The PDK used here is IHP SG13G2 with a modified .lib file: the timing, capacitance and power values were changed, while the .lef, .gds and wire RC files are unchanged. All results below are for the modified .lib, and differ from what the original PDK gives.

### src/rtl/mux_sel_stepper.sv
// mux_sel_stepper: registered NUM_IN:1 multiplexer of WIDTH-bit channels.
// Debounced up/down/centre buttons or a direct load port set the select register.
module mux_sel_stepper #(
    parameter int NUM_IN    = 5,
    parameter int WIDTH     = 1,
    parameter int DB_CYCLES = 1000000,
    localparam int SEL_W    = (NUM_IN > 1) ? $clog2(NUM_IN) : 1
) (
    input  logic                    clk,
    input  logic                    rst,
    input  logic [NUM_IN*WIDTH-1:0] mux_in,
    input  logic                    btn_up,
    input  logic                    btn_down,
    input  logic                    btn_center,
    input  logic                    load_en,
    input  logic [SEL_W-1:0]        load_sel,
    output logic [WIDTH-1:0]        mux_out,
    output logic [SEL_W-1:0]        sel_out,
    output logic                    sel_changed
);

    // The counter must be able to hold DB_CYCLES-1; toggling happens on the step
    // that would take it to DB_CYCLES.
    localparam int               CNT_W   = (DB_CYCLES > 1) ? $clog2(DB_CYCLES + 1) : 1;
    localparam logic [CNT_W-1:0] DB_LAST = CNT_W'(DB_CYCLES - 1);
    localparam logic [SEL_W-1:0] SEL_MAX = SEL_W'(NUM_IN - 1);

    // Button index: 0 = up, 1 = down, 2 = centre.
    logic [2:0]       w_btn_raw;
    logic [2:0]       w_press;
    logic [SEL_W-1:0] w_sel_next;
    logic [WIDTH-1:0] w_chan [NUM_IN];
    logic [WIDTH-1:0] w_chan_sel;

    logic [SEL_W-1:0] r_sel;
    logic             r_sel_changed;
    logic [WIDTH-1:0] r_mux;

    assign w_btn_raw = {btn_center, btn_down, btn_up};

    genvar gi;

    generate
        for (gi = 0; gi < 3; gi++) begin : g_btn
            logic             r_sync1;
            logic             r_sync2;
            logic             r_stable;
            logic             r_stable_prev;
            logic [CNT_W-1:0] r_cnt;

            // Synchronise the raw button, then require DB_CYCLES consecutive
            // disagreeing samples before the stable state flips.
            always_ff @(posedge clk) begin
                if (rst) begin
                    r_sync1       <= 1'b0;
                    r_sync2       <= 1'b0;
                    r_stable      <= 1'b0;
                    r_stable_prev <= 1'b0;
                    r_cnt         <= '0;
                end else begin
                    r_sync1       <= w_btn_raw[gi];
                    r_sync2       <= r_sync1;
                    r_stable_prev <= r_stable;
                    if (r_sync2 == r_stable) begin
                        r_cnt <= '0;
                    end else if (r_cnt == DB_LAST) begin
                        r_stable <= ~r_stable;
                        r_cnt    <= '0;
                    end else begin
                        r_cnt <= r_cnt + 1'b1;
                    end
                end
            end

            // Rising edge of the debounced state only; releases are silent.
            assign w_press[gi] = r_stable & ~r_stable_prev;
        end

        for (gi = 0; gi < NUM_IN; gi++) begin : g_chan
            assign w_chan[gi] = mux_in[gi*WIDTH +: WIDTH];
        end

        if (NUM_IN == 1) begin : g_single
            assign w_chan_sel = w_chan[0];
        end else begin : g_multi
            assign w_chan_sel = w_chan[r_sel];
        end
    endgenerate

    // Next select: load beats centre beats up/down; conflicting up+down cancel.
    always_comb begin
        w_sel_next = r_sel;
        if (load_en) begin
            if (load_sel <= SEL_MAX) begin
                w_sel_next = load_sel;
            end
        end else if (w_press[2]) begin
            w_sel_next = '0;
        end else if (w_press[0] && w_press[1]) begin
            w_sel_next = r_sel;
        end else if (w_press[0]) begin
            w_sel_next = (r_sel == SEL_MAX) ? '0 : r_sel + 1'b1;
        end else if (w_press[1]) begin
            w_sel_next = (r_sel == '0) ? SEL_MAX : r_sel - 1'b1;
        end
    end

    // Select register with a change pulse aligned to the new value.
    always_ff @(posedge clk) begin
        if (rst) begin
            r_sel         <= '0;
            r_sel_changed <= 1'b0;
        end else begin
            r_sel         <= w_sel_next;
            r_sel_changed <= (w_sel_next != r_sel);
        end
    end

    // Output register: one cycle behind both mux_in and the select.
    always_ff @(posedge clk) begin
        if (rst) begin
            r_mux <= '0;
        end else begin
            r_mux <= w_chan_sel;
        end
    end

    assign mux_out     = r_mux;
    assign sel_out     = r_sel;
    assign sel_changed = r_sel_changed;

endmodule

### config.mk
export PLATFORM = ihp-sg13g2
export DESIGN_NAME = mux_sel_stepper
export DESIGN_NICKNAME = d
export VERILOG_FILES = /design/src/rtl/mux_sel_stepper.sv
export SDC_FILE = /design/constraint.sdc
export NUM_CORES = 1
export LEC_CHECK = 0
export BUFFER_PORTS_ARGS = -buffer_cell sg13g2_buf_2
export CELL_PAD_IN_SITES_DETAIL_PLACEMENT = 0
export CELL_PAD_IN_SITES_GLOBAL_PLACEMENT = 1
export CORE_UTILIZATION = 53
export CTS_CLUSTER_DIAMETER = 40
export DETAILED_ROUTE_END_ITERATION = 8
export GPL_ROUTABILITY_DRIVEN = 0
export GPL_TIMING_DRIVEN = 0
export LIB_FILES = /design/modified/sg13g2_stdcell_typ_1p20V_25C.lib
export PLACE_DENSITY_LB_ADDON = 0.3
export SYNTH_ARGS = -nofsm -noshare
export SYNTH_HDL_FRONTEND = slang
export SYNTH_SLANG_ARGS = --single-unit
### constraint.sdc
create_clock -name clk -period 4.7 [get_ports clk]
set_input_delay 0.705 -clock clk [delete_from_list [all_inputs] [get_ports clk]]
set_output_delay 0.705 -clock clk [all_outputs]
set_load 0.01 [all_outputs]
### ihp-sg13g2_excerpts/config.mk
# From ihp-sg13g2/config.mk (excerpt)
# The design's config.mk overrides what is set with ?=.
export DONT_USE_CELLS += \
sg13g2_lgcp_1 \
sg13g2_sighold \
sg13g2_slgcp_1 \
sg13g2_dfrbp_2
export MIN_ROUTING_LAYER    ?= Metal2
export MAX_ROUTING_LAYER    ?= Metal5
### ihp-sg13g2_excerpts/tech.lef
# From ihp-sg13g2/lef/sg13g2_tech.lef (excerpt)
LAYER Metal1
  TYPE ROUTING ;
  DIRECTION HORIZONTAL ;
  PITCH 0.42 ;
  WIDTH 0.16 ;
END Metal1
LAYER Metal2
  TYPE ROUTING ;
  DIRECTION VERTICAL ;
  PITCH 0.48 ;
  WIDTH 0.20 ;
END Metal2
LAYER Metal3
  TYPE ROUTING ;
  DIRECTION HORIZONTAL ;
  PITCH 0.42 ;
  WIDTH 0.20 ;
END Metal3
LAYER Metal4
  TYPE ROUTING ;
  DIRECTION VERTICAL ;
  PITCH 0.48 ;
  WIDTH 0.20 ;
END Metal4
LAYER Metal5
  TYPE ROUTING ;
  DIRECTION HORIZONTAL ;
  PITCH 0.42 ;
  WIDTH 0.20 ;
END Metal5
# From ihp-sg13g2/lef/sg13g2_stdcell.lef (excerpt)
SITE CoreSite
  CLASS CORE ;
  SIZE 0.48 BY 3.78 ;
END CoreSite
### ihp-sg13g2_excerpts/setRC.tcl
# From ihp-sg13g2/setRC.tcl (excerpt)
# Resistance in kohm and capacitance in pF, per um of wire. Final timing uses extracted values instead.
set_layer_rc -layer Metal2 -resistance 2.53519E-03 -capacitance 1.69121E-04
set_layer_rc -layer Metal3 -resistance 1.54329E-03 -capacitance 1.82832E-04
set_layer_rc -layer Metal4 -resistance 6.31424E-04 -capacitance 1.66454E-04
set_layer_rc -layer Metal5 -resistance 6.84051E-04 -capacitance 8.57431E-05
set_wire_rc -signal -resistance 2.07259E-03 -capacitance 1.73072E-04
set_wire_rc -clock -resistance 2.48603E-03 -capacitance 1.44812E-04
### ihp-sg13g2_excerpts/modified/cells.lib
/* Modified .lib (not the original IHP SG13G2 values) */
/* Excerpt of the modified library that the flow read. It holds, for a selection of cell families,
   the type with the most instances after synthesis of run 1. It also covers part of the worst setup
   path after synthesis of run 1. Delay tables are given for some arcs of that path, cut to the rows
   and columns near its slews and loads. Where several tables fit an arc's edges, the slowest sets
   its delay; tables that set no delay on this path are left out. Further tables are examples, with
   their first few index points only. Everything else is left out. */
/* /design/modified/sg13g2_stdcell_typ_1p20V_25C.lib (modified) */
library (sg13g2_stdcell_typ_1p20V_25C) {
  delay_model : table_lookup;
  capacitive_load_unit (1,pf);
  leakage_power_unit : "1pW";
  time_unit : "1ns";
  voltage_unit : "1V";
  input_threshold_pct_fall : 50;
  input_threshold_pct_rise : 50;
  nom_voltage : 1.2;
  output_threshold_pct_fall : 50;
  output_threshold_pct_rise : 50;
  slew_lower_threshold_pct_fall : 20;
  slew_lower_threshold_pct_rise : 20;
  slew_upper_threshold_pct_fall : 80;
  slew_upper_threshold_pct_rise : 80;
  power_lut_template (POWER_7x7ds1) {
    variable_1 : input_transition_time;
    variable_2 : total_output_net_capacitance;
  }
  lu_table_template (TIMING_DELAY_7x7ds1) {
    variable_1 : input_net_transition;
    variable_2 : total_output_net_capacitance;
  }
  power_lut_template (passive_POWER_7x1ds1) {
    variable_1 : input_transition_time;
  }
  cell (sg13g2_a21oi_1) {
    area : 9.072;
    cell_leakage_power : 96.1607;
    pin (Y) {
      direction : "output";
      function : "!((A1*A2)+B1)";
      max_capacitance : 0.3;
      timing () {
        related_pin : "A1";
        timing_sense : negative_unate;
        timing_type : combinational;
        cell_rise (TIMING_DELAY_7x7ds1) {
          index_1 ("0.0186, 0.0966, 0.174");
          index_2 ("0.001, 0.0234");
          values ( \
            "0.0830311, 0.316304", \
            "0.128587, 0.373757", \
            "0.153524, 0.42206" \
          );
        }
      }
    }
    pin (A1) {
      direction : "input";
      capacitance : 0.00316462;
      rise_capacitance : 0.00313522;
      fall_capacitance : 0.00319402;
    }
    pin (A2) {
      direction : "input";
      capacitance : 0.00320196;
      rise_capacitance : 0.00325061;
      fall_capacitance : 0.00315332;
    }
    pin (B1) {
      direction : "input";
      capacitance : 0.0030222;
      rise_capacitance : 0.00309624;
      fall_capacitance : 0.00294818;
    }
  }
  cell (sg13g2_and2_1) {
    area : 9.072;
    cell_leakage_power : 133.482;
    pin (X) {
      direction : "output";
      function : "(A*B)";
      max_capacitance : 0.3;
      timing () {
        related_pin : "A";
        timing_sense : positive_unate;
        timing_type : combinational;
        cell_rise (TIMING_DELAY_7x7ds1) {
          index_1 ("0.0186, 0.0966, 0.174");
          index_2 ("0.001, 0.0234, 0.039");
          values ( \
            "0.10475, 0.21343, 0.28248", \
            "0.15561, 0.265827, 0.334758", \
            "0.188985, 0.300508, 0.369796" \
          );
        }
      }
    }
    pin (A) {
      direction : "input";
      capacitance : 0.00241543;
      rise_capacitance : 0.00241715;
      fall_capacitance : 0.0024137;
    }
    pin (B) {
      direction : "input";
      capacitance : 0.00240931;
      rise_capacitance : 0.00246002;
      fall_capacitance : 0.0023586;
    }
  }
  cell (sg13g2_buf_1) {
    area : 7.2576;
    cell_leakage_power : 195.261;
    pin (X) {
      direction : "output";
      function : "A";
      max_capacitance : 0.3;
      timing () {
        related_pin : "A";
        timing_sense : positive_unate;
        timing_type : combinational;
        cell_rise (TIMING_DELAY_7x7ds1) {
          index_1 ("0.0186, 0.0966, 0.174");
          index_2 ("0.001, 0.0234, 0.039");
          values ( \
            "0.0611321, 0.141837, 0.195436", \
            "0.102058, 0.18355, 0.237236", \
            "0.127659, 0.210058, 0.263642" \
          );
        }
      }
    }
    pin (A) {
      direction : "input";
      capacitance : 0.00194652;
      rise_capacitance : 0.00197175;
      fall_capacitance : 0.00192128;
    }
  }
  cell (sg13g2_dfrbpq_1) {
    area : 48.9888;
    cell_leakage_power : 454.359;
    pin (Q) {
      direction : "output";
      function : "IQ";
      max_capacitance : 0.3;
      timing () {
        related_pin : "CLK";
        timing_sense : non_unate;
        timing_type : rising_edge;
        cell_rise (TIMING_DELAY_7x7ds1) {
          index_1 ("0.0186, 0.0966");
          index_2 ("0.001, 0.0234");
          values ( \
            "0.225089, 0.319041", \
            "0.279192, 0.373971" \
          );
        }
      }
    }
    pin (CLK) {
      direction : "input";
      capacitance : 0.00216035;
      rise_capacitance : 0.00231609;
      fall_capacitance : 0.00197865;
      internal_power () {
        rise_power (passive_POWER_7x1ds1) {
          index_1 ("0.0186, 0.0966");
          values ( \
            "0.0113782, 0.0109803" \
          );
        }
      }
    }
    pin (D) {
      direction : "input";
      capacitance : 0.0011073;
      rise_capacitance : 0.00109943;
      fall_capacitance : 0.00111518;
    }
    pin (RESET_B) {
      direction : "input";
      capacitance : 0.00396759;
      rise_capacitance : 0.00397534;
      fall_capacitance : 0.00396114;
    }
    ff (IQ,IQN) {
      clear : "RESET_B'";
      clocked_on : "CLK";
      next_state : "D";
    }
  }
  cell (sg13g2_inv_1) {
    area : 5.4432;
    cell_leakage_power : 59.223;
    pin (Y) {
      direction : "output";
      function : "!(A)";
      max_capacitance : 0.3;
      timing () {
        related_pin : "A";
        timing_sense : negative_unate;
        timing_type : combinational;
        cell_rise (TIMING_DELAY_7x7ds1) {
          index_1 ("0.0186, 0.0966");
          index_2 ("0.001, 0.0234");
          values ( \
            "0.0228268, 0.0942356", \
            "0.0442151, 0.141391" \
          );
        }
      }
    }
    pin (A) {
      direction : "input";
      capacitance : 0.00229396;
      rise_capacitance : 0.00233536;
      fall_capacitance : 0.00225257;
    }
  }
  cell (sg13g2_mux2_1) {
    area : 18.144;
    cell_leakage_power : 399.069;
    pin (X) {
      direction : "output";
      function : "(!S*A0)+(S*A1)";
      max_capacitance : 0.3;
      timing () {
        related_pin : "A0";
        timing_sense : positive_unate;
        timing_type : combinational;
        cell_rise (TIMING_DELAY_7x7ds1) {
          index_1 ("0.0186, 0.0966");
          index_2 ("0.001, 0.0234");
          values ( \
            "0.136862, 0.2592", \
            "0.198384, 0.321299" \
          );
        }
      }
    }
    pin (A0) {
      direction : "input";
      capacitance : 0.00228005;
      rise_capacitance : 0.00231487;
      fall_capacitance : 0.00224523;
    }
    pin (A1) {
      direction : "input";
      capacitance : 0.00236538;
      rise_capacitance : 0.00240006;
      fall_capacitance : 0.0023307;
    }
    pin (S) {
      direction : "input";
      capacitance : 0.00414125;
      rise_capacitance : 0.0041792;
      fall_capacitance : 0.0041033;
    }
  }
  cell (sg13g2_nand2_1) {
    area : 7.2576;
    cell_leakage_power : 119.431;
    pin (Y) {
      direction : "output";
      function : "!(A*B)";
      max_capacitance : 0.3;
    }
    pin (A) {
      direction : "input";
      capacitance : 0.0023376;
      rise_capacitance : 0.00237139;
      fall_capacitance : 0.00230382;
    }
    pin (B) {
      direction : "input";
      capacitance : 0.00241228;
      rise_capacitance : 0.00250778;
      fall_capacitance : 0.00231676;
    }
  }
  cell (sg13g2_nand4_1) {
    area : 10.8864;
    pin (Y) {
      direction : "output";
      function : "!(A*B*C*D)";
      max_capacitance : 0.3;
      timing () {
        related_pin : "A";
        timing_sense : negative_unate;
        timing_type : combinational;
        cell_fall (TIMING_DELAY_7x7ds1) {
          index_1 ("0.0186, 0.0966, 0.174, 0.3294");
          index_2 ("0.001, 0.0234");
          values ( \
            "0.0874276, 0.361401", \
            "0.127424, 0.412337", \
            "0.155606, 0.4632", \
            "0.195939, 0.555121" \
          );
        }
      }
    }
    pin (A) {
      direction : "input";
      capacitance : 0.00232553;
      rise_capacitance : 0.002351;
      fall_capacitance : 0.00230006;
    }
    pin (B) {
      direction : "input";
      capacitance : 0.00243838;
      rise_capacitance : 0.00251665;
      fall_capacitance : 0.00236009;
    }
    pin (C) {
      direction : "input";
      capacitance : 0.00245355;
      rise_capacitance : 0.00254212;
      fall_capacitance : 0.00236497;
    }
    pin (D) {
      direction : "input";
      capacitance : 0.00242947;
      rise_capacitance : 0.00252823;
      fall_capacitance : 0.00233071;
    }
  }
  cell (sg13g2_nor2_1) {
    area : 7.2576;
    cell_leakage_power : 87.8989;
    pin (Y) {
      direction : "output";
      function : "!(A+B)";
      max_capacitance : 0.3;
      internal_power () {
        related_pin : "B";
        rise_power (POWER_7x7ds1) {
          index_1 ("0.0186, 0.0966");
          index_2 ("0.001, 0.0234, 0.039");
          values ( \
            "0.00163174, 0.00193694, 0.00193878", \
            "0.00157081, 0.00175191, 0.00177786" \
          );
        }
      }
    }
    pin (A) {
      direction : "input";
      capacitance : 0.00279743;
      rise_capacitance : 0.00277121;
      fall_capacitance : 0.00282365;
    }
    pin (B) {
      direction : "input";
      capacitance : 0.00268554;
      rise_capacitance : 0.00275335;
      fall_capacitance : 0.00261771;
    }
  }
  cell (sg13g2_nor4_2) {
    area : 21.7728;
    pin (Y) {
      direction : "output";
      function : "!(A+B+C+D)";
      max_capacitance : 0.6;
      timing () {
        related_pin : "A";
        timing_sense : negative_unate;
        timing_type : combinational;
        cell_rise (TIMING_DELAY_7x7ds1) {
          index_1 ("0.3294, 0.6408, 1.263");
          index_2 ("0.001, 0.0468");
          values ( \
            "0.327243, 0.866712", \
            "0.376159, 0.973991", \
            "0.421539, 1.13681" \
          );
        }
      }
    }
    pin (A) {
      direction : "input";
      capacitance : 0.00529817;
      rise_capacitance : 0.00523696;
      fall_capacitance : 0.00535937;
    }
    pin (B) {
      direction : "input";
      capacitance : 0.00525979;
      rise_capacitance : 0.00524383;
      fall_capacitance : 0.00527574;
    }
    pin (C) {
      direction : "input";
      capacitance : 0.0052183;
      rise_capacitance : 0.00524414;
      fall_capacitance : 0.00519245;
    }
    pin (D) {
      direction : "input";
      capacitance : 0.00509125;
      rise_capacitance : 0.00526119;
      fall_capacitance : 0.00492132;
    }
  }
  cell (sg13g2_o21ai_1) {
    area : 9.072;
    cell_leakage_power : 210.222;
    pin (Y) {
      direction : "output";
      function : "!((A1+A2)*B1)";
      max_capacitance : 0.3;
      timing () {
        related_pin : "A1";
        timing_sense : negative_unate;
        timing_type : combinational;
        cell_rise (TIMING_DELAY_7x7ds1) {
          index_1 ("0.0186, 0.0966");
          index_2 ("0.001, 0.0234");
          values ( \
            "0.0955833, 0.319787", \
            "0.136348, 0.366126" \
          );
        }
      }
    }
    pin (A1) {
      direction : "input";
      capacitance : 0.00242752;
      rise_capacitance : 0.00249421;
      fall_capacitance : 0.00236082;
    }
    pin (A2) {
      direction : "input";
      capacitance : 0.00240523;
      rise_capacitance : 0.00253983;
      fall_capacitance : 0.00227064;
    }
    pin (B1) {
      direction : "input";
      capacitance : 0.00231093;
      rise_capacitance : 0.00237573;
      fall_capacitance : 0.00224614;
    }
  }
  cell (sg13g2_or3_1) {
    area : 12.7008;
    cell_leakage_power : 188.981;
    pin (X) {
      direction : "output";
      function : "(A+B+C)";
      max_capacitance : 0.3;
      timing () {
        related_pin : "A";
        timing_sense : positive_unate;
        timing_type : combinational;
        cell_rise (TIMING_DELAY_7x7ds1) {
          index_1 ("0.0186, 0.0966, 0.174");
          index_2 ("0.001, 0.0234, 0.039");
          values ( \
            "0.0761766, 0.155992, 0.20757", \
            "0.124422, 0.204703, 0.256233", \
            "0.157222, 0.238792, 0.290278" \
          );
        }
      }
    }
    pin (A) {
      direction : "input";
      capacitance : 0.00215321;
      rise_capacitance : 0.00216199;
      fall_capacitance : 0.00214444;
    }
    pin (B) {
      direction : "input";
      capacitance : 0.00209793;
      rise_capacitance : 0.00212844;
      fall_capacitance : 0.00206743;
    }
    pin (C) {
      direction : "input";
      capacitance : 0.00199456;
      rise_capacitance : 0.00207449;
      fall_capacitance : 0.00191463;
    }
  }
  cell (sg13g2_tiehi) {
    area : 7.2576;
    cell_leakage_power : 61.5501;
    pin (L_HI) {
      direction : "output";
      function : "1";
    }
  }
  cell (sg13g2_xnor2_1) {
    area : 14.5152;
    cell_leakage_power : 305.784;
    pin (Y) {
      direction : "output";
      function : "!(A^B)";
      max_capacitance : 0.3;
      timing () {
        related_pin : "B";
        timing_sense : positive_unate;
        timing_type : combinational;
        when : "A";
        cell_rise (TIMING_DELAY_7x7ds1) {
          index_1 ("0.174, 0.3294, 0.6408");
          index_2 ("0.001, 0.0234, 0.039");
          values ( \
            "0.204421, 0.320719, 0.393653", \
            "0.255079, 0.375572, 0.448155", \
            "0.325629, 0.457378, 0.53027" \
          );
        }
      }
      internal_power () {
        related_pin : "B";
        rise_power (POWER_7x7ds1) {
          index_1 ("0.0186, 0.0966");
          index_2 ("0.001, 0.0234");
          values ( \
            "0.00676146, 0.00673336", \
            "0.00647485, 0.00660885" \
          );
        }
      }
    }
    pin (A) {
      direction : "input";
      capacitance : 0.00444121;
      rise_capacitance : 0.00446743;
      fall_capacitance : 0.00441499;
    }
    pin (B) {
      direction : "input";
      capacitance : 0.00401976;
      rise_capacitance : 0.00403659;
      fall_capacitance : 0.00400294;
    }
  }
}
# results with the modified .lib
# The excerpt's cells in the synthesized netlist of run 1
# synth_cell_usage
lib_cell	count	area_um2
dfrbpq_1	77	3772.1
nor2_1	68	493.5
xnor2_1	33	479.0
nand2_1	26	188.7
a21oi_1	16	145.2
inv_1	15	81.6
nand4_1	10	108.9
buf_1	9	65.3
and2_1	8	72.6
o21ai_1	7	63.5
or3_1	6	76.2
mux2_1	2	36.3
nor4_2	1	21.8
tiehi	1	7.3
other types (18)	110	1293.7
all cells	389	6905.6

# Slew, load and delay along the worst setup path after synthesis of run 1
# Ideal clock, no wire load.
# synth_launch
path_type	flip-flop to flip-flop
launch_clock_arrival_ns	0.0000
# synth_path_arcs
lib_cell	arc	edge_in_out	input_slew_ns	load_pF	cell_delay_ns	t_out_ns
dfrbpq_1	CLK->Q	rise->rise	0.0000	0.0143	0.2680	0.2680
nand4_1	A->Y	rise->fall	0.0983	0.0176	0.3397	0.6077
nor4_2	A->Y	fall->rise	0.3479	0.0116	0.4556	1.0633
nand4_1	D->Y	rise->fall	0.3242	0.0142	0.4133	1.4766
nor3_2	C->Y	fall->rise	0.3143	0.0040	0.2215	1.6981
xnor2_1	B->Y	rise->rise	0.1941	0.0028	0.2201	1.9182
nor2_1	B->Y	rise->fall	0.1385	0.0011	0.0926	2.0109
# synth_path_end
arrival_time_ns	2.0109
required_ns	4.5088
setup_slack_ns	2.4980

# results with the modified .lib
==> results of run 1 <==
## sequential cells by signal (all words and copies together) (netlist names)
register             cells
sel_changed              1
g_btn.r_cnt             60
g_btn.r_sync1            3
g_btn.r_stable           3
mux_out                  1
sel_out                  3
g_btn.r_stable_prev      3
g_btn.r_sync2            3
## synthesized netlist by cell type (all sizes together), types with 7 or more instances
cell    instances  share of area (%)
and2            8                1.1
dfrbpq         77                 55
nor3            8                1.3
nor2           68                7.1
nand2          26                2.7
nand4          10                1.6
inv            15                1.2
o21ai           7               0.92
a21oi          16                2.1
nor4            9                1.6
nand3          21                2.8
nand2b         10                1.3
xnor2          33                6.9
nor2b          13                1.7
xor2           24                5.0
buf            12                1.6
## metal layers
layer   up-vias  part of all wire [%]  GRT usage (%)
Metal5        -                     0              0
Metal4        0                  0.90              0
Metal3       20                    40           8.96
Metal2     1142                    59           16.1
Metal1     1534                     -              -
## per-stage QoR
step | worst slack (ns) | cell area [um^2] | utilization [%] | hold slack [ns] | power [W]
3_5_place_dp | 1.61 | 7690 | 61.7 | 0.399 | 0.000959
3_3_place_gp | 2.10 | 7620 | 61.1 | 0.398 | 0.000958
4_1_cts | 1.58 | 8100 | 65.0 | 0.415 | 0.00125
6_report | 1.62 | 8100 | 65.0 | 0.412 | 0.00125
2_1_floorplan | 2.50 | 7460 | - | 0.390 | 0.000949
5_1_grt | 1.07 | 8100 | 65.0 | 0.435 | 0.00129
## power by group
part	switching, W	total, W	internal, W
logic	0.0000192	0.0000295	0.0000102
registers	0.00000136	0.000919	0.000917
clock network	0.000145	0.000298	0.000153
total	0.000165	0.00125	0.00108
## area by class of cell
| cell class | count | area, um^2 |
|---|---|---|
| Buffer | 12 | 112 |
| Clock inverter | 3 | 16.3 |
| Multi-Input combinational cell | 284 | 2930 |
| Tie cell | 77 | 559 |
| Inverter | 15 | 81.6 |
| Timing Repair Buffer | 28 | 236 |
| Sequential cell | 77 | 3770 |
| Fill cell | 614 | 4370 |
| Clock buffer | 17 | 392 |
## how the worst min path moves through the flow
stage	depth (start not counted)	from	slack, ns	endpoint
after global placement	1	g_btn[1].r_sync1$_SDFF_PP0_	0.40	g_btn[1].r_sync2$_SDFF_PP0_
after CTS	1	g_btn[1].r_sync1$_SDFF_PP0_	0.42	g_btn[1].r_sync2$_SDFF_PP0_
after floorplan	1	g_btn[0].r_sync1$_SDFF_PP0_	0.39	g_btn[0].r_sync2$_SDFF_PP0_
after detailed placement	1	g_btn[1].r_sync1$_SDFF_PP0_	0.40	g_btn[1].r_sync2$_SDFF_PP0_
final	1	g_btn[1].r_sync1$_SDFF_PP0_	0.41	g_btn[1].r_sync2$_SDFF_PP0_
after global routing	1	g_btn[0].r_sync1$_SDFF_PP0_	0.44	g_btn[0].r_sync2$_SDFF_PP0_
## cell families after synthesis
| kind of cell | Yosys count |
|---|---|
| simple gates | 194 |
| other cells | 1 |
| compound gates | 30 |
| xor+xnor | 57 |
| buf+inv | 27 |
| mux | 3 |
| flops | 77 |
==> out/results.ini, run 1 <==
[critical_path]
crit_path_end = g_btn[1].r_cnt[18]$_SDFF_PP0_
worstPathMaxFanout = 8
critPathLaunch = g_btn[1].r_cnt[0]$_SDFF_PP0_
cp.buffers_inverters = 4
start_kind = register
r2r-start = g_btn[1].r_cnt[0]$_SDFF_PP0_
slowest_stage = nand4_1
crit_chain = nand4_1, nor2_1, nand2_1, nor4_1, or2_1, buf_4, buf_1, buf_8, buf_1, nor2_1
worst-setup-path-type = reg -> reg
cp-end-kind = register
path_delay_family = simple AND/OR/NAND/NOR gates
r2r_setup_slack_ns = 1.62
critPathMaxStageDelay_ns = 0.50
required_ns = 4.91
worst-path-stages = 10
worstReg2RegEnd = g_btn[1].r_cnt[18]$_SDFF_PP0_
reg2regPathDepth = 10
cp.arrival_ns = 3.29

[global_routing]
antenna_found_initial = 0
grt_start_max_net_pins = 17
grt_pass1_vias = 2815
grt_first_pass_wirelength_mm = 15.6
grt_use_total_pct = 6.07
grt_overflow = 0

[detailed_routing]
postRouteAntennaNets = 0
post_drt_wl_per_cell_um = 17.5
dr_total_vias = 2696
wl_metal2_mm = 5.27
dr.pass1.iters = 4
wirelength_mm = 8.96
drtIter0Drc = 138
vias_per_cell = 5.26
wl_metal3_mm = 3.60
wl_metal4_um = 81
drc = 0

[cts]
cts_hold_buffers = 0
clk_path_buf_depth = 2
cts_sinks = 77
cts_setup_buffers = 0
tritoncts.num_buffers = 17
cts_tree = done
cts.htree.levels = 4
clk_pin_slew_worst_paths_ns = 0.04
clock_latency_ns = 0.40
clockRootBuffer = buf_4
cts_resized = 0

[synthesis]
postSynthAreaPerCell_um2 = 17.8
synth-simple-area-share_pct = 25.0
yosys_warnings = 1
synth_flop_cell = dfrbpq_1
muxShareOfSynthArea_pct = 1.08
ys_seq_area_share_pct = 54.6
netlist_area_mm2 = 0.00691
syn-instance-count = 389
synth-seq-cells = 77
yosysUniqueCellTypes = 32
synth_xor_area_share_pct = 12.0
synth-compound-area-share_pct = 4.36
synth_comb_area_leader = simple AND/OR/NAND/NOR gates

[sta]
worst-slew-pin-transition_ns = 0.503
drv_fanout = 1
drv_slew = 0
finalClockSkew_ns = 0.00370
max_freq_mhz = 324
rsz0062_at_grt = false
setup_violations = 0
hold_violations = 0
fin_crit_sh_pct = 65.6
min_period_ns = 3.08
fin_tns_setup_ns = 0
relSlewSlack_pct = 79.9

[min_path]
min_path_type = reg -> reg

[floorplan]
io_pins = 19
die_area_mm2 = 0.0222
start_util_pct = 55.4
rows = 29
die_h_um = 149
core_area_mm2 = 0.0125
die_w_um = 149
tap_cells = 0

[place]
place.port_buffers = 18
dp_hpwl_mm = 6.80
dp_cells = 493

[layout]
nets = 526
most-common-layout-cells = dfrbpq_1 (77), tiehi (77), nor2_1 (68)
area_growth_pct = 17.3
insertedDiodeCount = 0
fin_cells = 513
drive_gt1_share_pct = 7.99

[power_and_ir_drop]
power_density_mw_per_mm2 = 154
ir_drop_mv = 1.84
p_leak_nw = 342

[status]
status = complete, but fails checks
violations = fanout limit

[run]
max_cap_viol_count = 0

Note: power is estimated with default switching activity, not from simulation.
==> run 2: changes to the inputs <==
--- a/config.mk
+++ b/config.mk
@@ -8,7 +8,7 @@
 export BUFFER_PORTS_ARGS = -buffer_cell sg13g2_buf_2
 export CELL_PAD_IN_SITES_DETAIL_PLACEMENT = 0
 export CELL_PAD_IN_SITES_GLOBAL_PLACEMENT = 1
-export CORE_UTILIZATION = 53
+export CORE_UTILIZATION = 49
 export CTS_CLUSTER_DIAMETER = 40
 export DETAILED_ROUTE_END_ITERATION = 8
 export GPL_ROUTABILITY_DRIVEN = 0
==> constraint.sdc (replaced) <==
create_clock -name clk -period 3.2 [get_ports clk]
set_input_delay 0.48 -clock clk [delete_from_list [all_inputs] [get_ports clk]]
set_output_delay 0.48 -clock clk [all_outputs]
set_load 0.01 [all_outputs]
# results with the modified .lib
==> run 2 against run 1 <==
Critical path type unchanged. Via count decreased by 1.3%. Routed wire length up 0.58%. Power is 47% higher. Non-clock buffer count increased by 2. The run still ends with fanout limit unresolved. Sequential share of layout area fell by 0.094 points. Critical path depth rose by 1. Combinational power grew 46%. Clock power up 47%. Final area grew 0.20%. Register-to-register slack got worse by 1.2 ns. Fmax increased by 10%. Clock skew down 0.0011 ns. Highest routed layer is now Metal5.
==> out/results.ini, run 2 (synthesis gave the netlist of run 1 again) <==
[cts]
clk_path_buf_depth = 2  ; unchanged
cts.htree.levels = 4  ; unchanged
cts_setup_buffers = 2  ; +2
clockRootBuffer = buf_4
cts_sinks = 77  ; unchanged
cts_tree = done
cts_resized = 0  ; unchanged
clock_latency_ns = 0.39  ; about the same
clk_pin_slew_worst_paths_ns = 0.04  ; about the same
tritoncts.num_buffers = 17  ; unchanged
cts_hold_buffers = 0  ; unchanged

[detailed_routing]
drc = 0  ; unchanged
vias_per_cell = 5.17  ; -1.7%
dr_total_vias = 2661  ; -1.3%
drtIter0Drc = 142  ; +2.9%
postRouteAntennaNets = 0  ; unchanged
dr.pass1.iters = 4  ; unchanged
wirelength_mm = 9.01  ; +0.58%
post_drt_wl_per_cell_um = 17.5  ; +0.19%

[layout]
area_growth_pct = 17.6
top_register = g_btn.r_cnt
most-common-layout-cells = dfrbpq_1 (77), tiehi (77), nor2_1 (68)
nets = 528  ; +0.38%
fillerInstances = 740  ; +21%
drive_gt1_share_pct = 8.16  ; +0.16 points
multi_input_area_mm2 = 0.00293  ; unchanged
fin_cells = 515  ; +0.39%
ff_latch_area_mm2 = 0.00377  ; unchanged
insertedDiodeCount = 0  ; unchanged
largest_register_ffs = 60  ; unchanged

[floorplan]
die_w_um = 154  ; +3.1%
tap_cells = 0  ; unchanged
die_h_um = 154  ; +3.1%
io_pins = 19  ; unchanged
start_util_pct = 49.9  ; -5.5 points
core_area_mm2 = 0.0138  ; +11%
die_area_mm2 = 0.0236  ; +6.2%
rows = 31  ; +6.9%

[sta]
rsz0062_at_grt = false
hold_violations = 0  ; unchanged
setup_ws_ns = 0.395  ; -1.22 ns
min_period_ns = 2.80  ; -0.279 ns
worst-slew-pin-transition_ns = 0.525  ; +0.0219 ns
drv_fanout = 1  ; unchanged
finalClockSkew_ns = 0.00262  ; -0.00108 ns
drv_slew = 0  ; unchanged
max_freq_mhz = 357  ; +10%
setup_violations = 0  ; unchanged
fin_crit_sh_pct = 87.7  ; +22 points
relSlewSlack_pct = 79.1  ; -0.87 points

[place]
place.port_buffers = 18  ; unchanged
dp_hpwl_mm = 6.80  ; about the same
dpl_worst_slack_ns = -0.0732  ; -1.68 ns
dp_cells = 493  ; unchanged

[critical_path]
cp.arrival_ns = 3.00  ; -0.29 ns
cp-end-kind = register
required_ns = 3.39  ; -1.52 ns
worst-setup-path-type = reg -> reg
worstPathMaxFanout = 8  ; unchanged
start_kind = register

[global_routing]
grt_overflow = 0  ; unchanged
grt_pass1_vias = 2724  ; -3.2%
grt_start_max_net_pins = 17  ; unchanged
grt_first_pass_wirelength_mm = 15.5  ; -0.69%
antenna_found_initial = 0  ; unchanged
grt_use_total_pct = 5.69  ; -0.38 points

[min_path]
min_path_type = in -> reg

[power_and_ir_drop]
p_leak_nw = 426  ; +25%
power_density_mw_per_mm2 = 226  ; +47%
ir_drop_mv = 2.16  ; +17%

[status]
status = complete, but fails checks
violations = fanout limit

[run]
max_cap_viol_count = 0  ; unchanged

run 2: cell types whose count changed in the layout (fill, tap and decap cells not counted), sizes merged:
| cell | previous run | this run |
|---|---|---|
| buf | 57 | 59 |
run 2: final timing paths:
| check | cells past startpoint | to | slack (ns) | from |
|---|---|---|---|---|
| max | 11 | g_btn[1].r_cnt[18]$_SDFF_PP0_ | 0.40 | g_btn[1].r_cnt[0]$_SDFF_PP0_ |
| min | 2 | g_btn[2].r_sync1$_SDFF_PP0_ | 0.33 | btn_center |
| max reg2reg | 11 | g_btn[1].r_cnt[18]$_SDFF_PP0_ | 0.40 | g_btn[1].r_cnt[0]$_SDFF_PP0_ |
| min reg2reg | 1 | g_btn[1].r_sync2$_SDFF_PP0_ | 0.41 | g_btn[1].r_sync1$_SDFF_PP0_ |
run 2: cell type report:
cell class / count / area share [%]
clock inverters: 3 / 0.201
inverters: 15 / 1.01
multi-input cells: 284 / 36.1
flip-flops and latches: 77 / 46.5
clock buffers: 17 / 4.83
plain buffers: 12 / 1.39
repair buffers: 30 / 3.11
tie cells: 77 / 6.88
run 2: where the power goes:
group          internal (W)  switching, W
logic             0.0000150     0.0000281
clock network      0.000225      0.000213
registers           0.00135    0.00000191
total               0.00159      0.000243
run 2: layer usage:
layer	up-vias	part of all wire [%]	wire (um)	GRT usage [%]
Metal5	-	0.011	1	0
Metal4	2	2.0	178	0
Metal2	1090	58	5210	14.7
Metal3	34	40	3610	8.74
Metal1	1535	-	-	-
run 2: critical path, stage by stage, from the launching register on:
cell,delay [ns]
dfrbpq_1,0.31
nand4_1,0.18
buf_2,0.15
nor2_1,0.20
nand2_1,0.18
nor4_1,0.54
or2_1,0.21
buf_4,0.12
buf_1,0.21
buf_8,0.16
buf_1,0.19
nor2_1,0.16
run 2: per-stage QoR:
step | util (%) | instance area [um^2] | setup TNS (ns) | power, W | hold WS, ns
floorplan | - | 7460 | 0 | 0.00139 | 0.390
global placement | 55.1 | 7620 | 0 | 0.00141 | 0.399
detailed placement | 55.6 | 7690 | -0.369 | 0.00141 | 0.398
CTS | 58.7 | 8120 | 0 | 0.00185 | 0.307
global route | 58.7 | 8120 | 0 | 0.00190 | 0.283
finish | 58.7 | 8120 | 0 | 0.00183 | 0.326
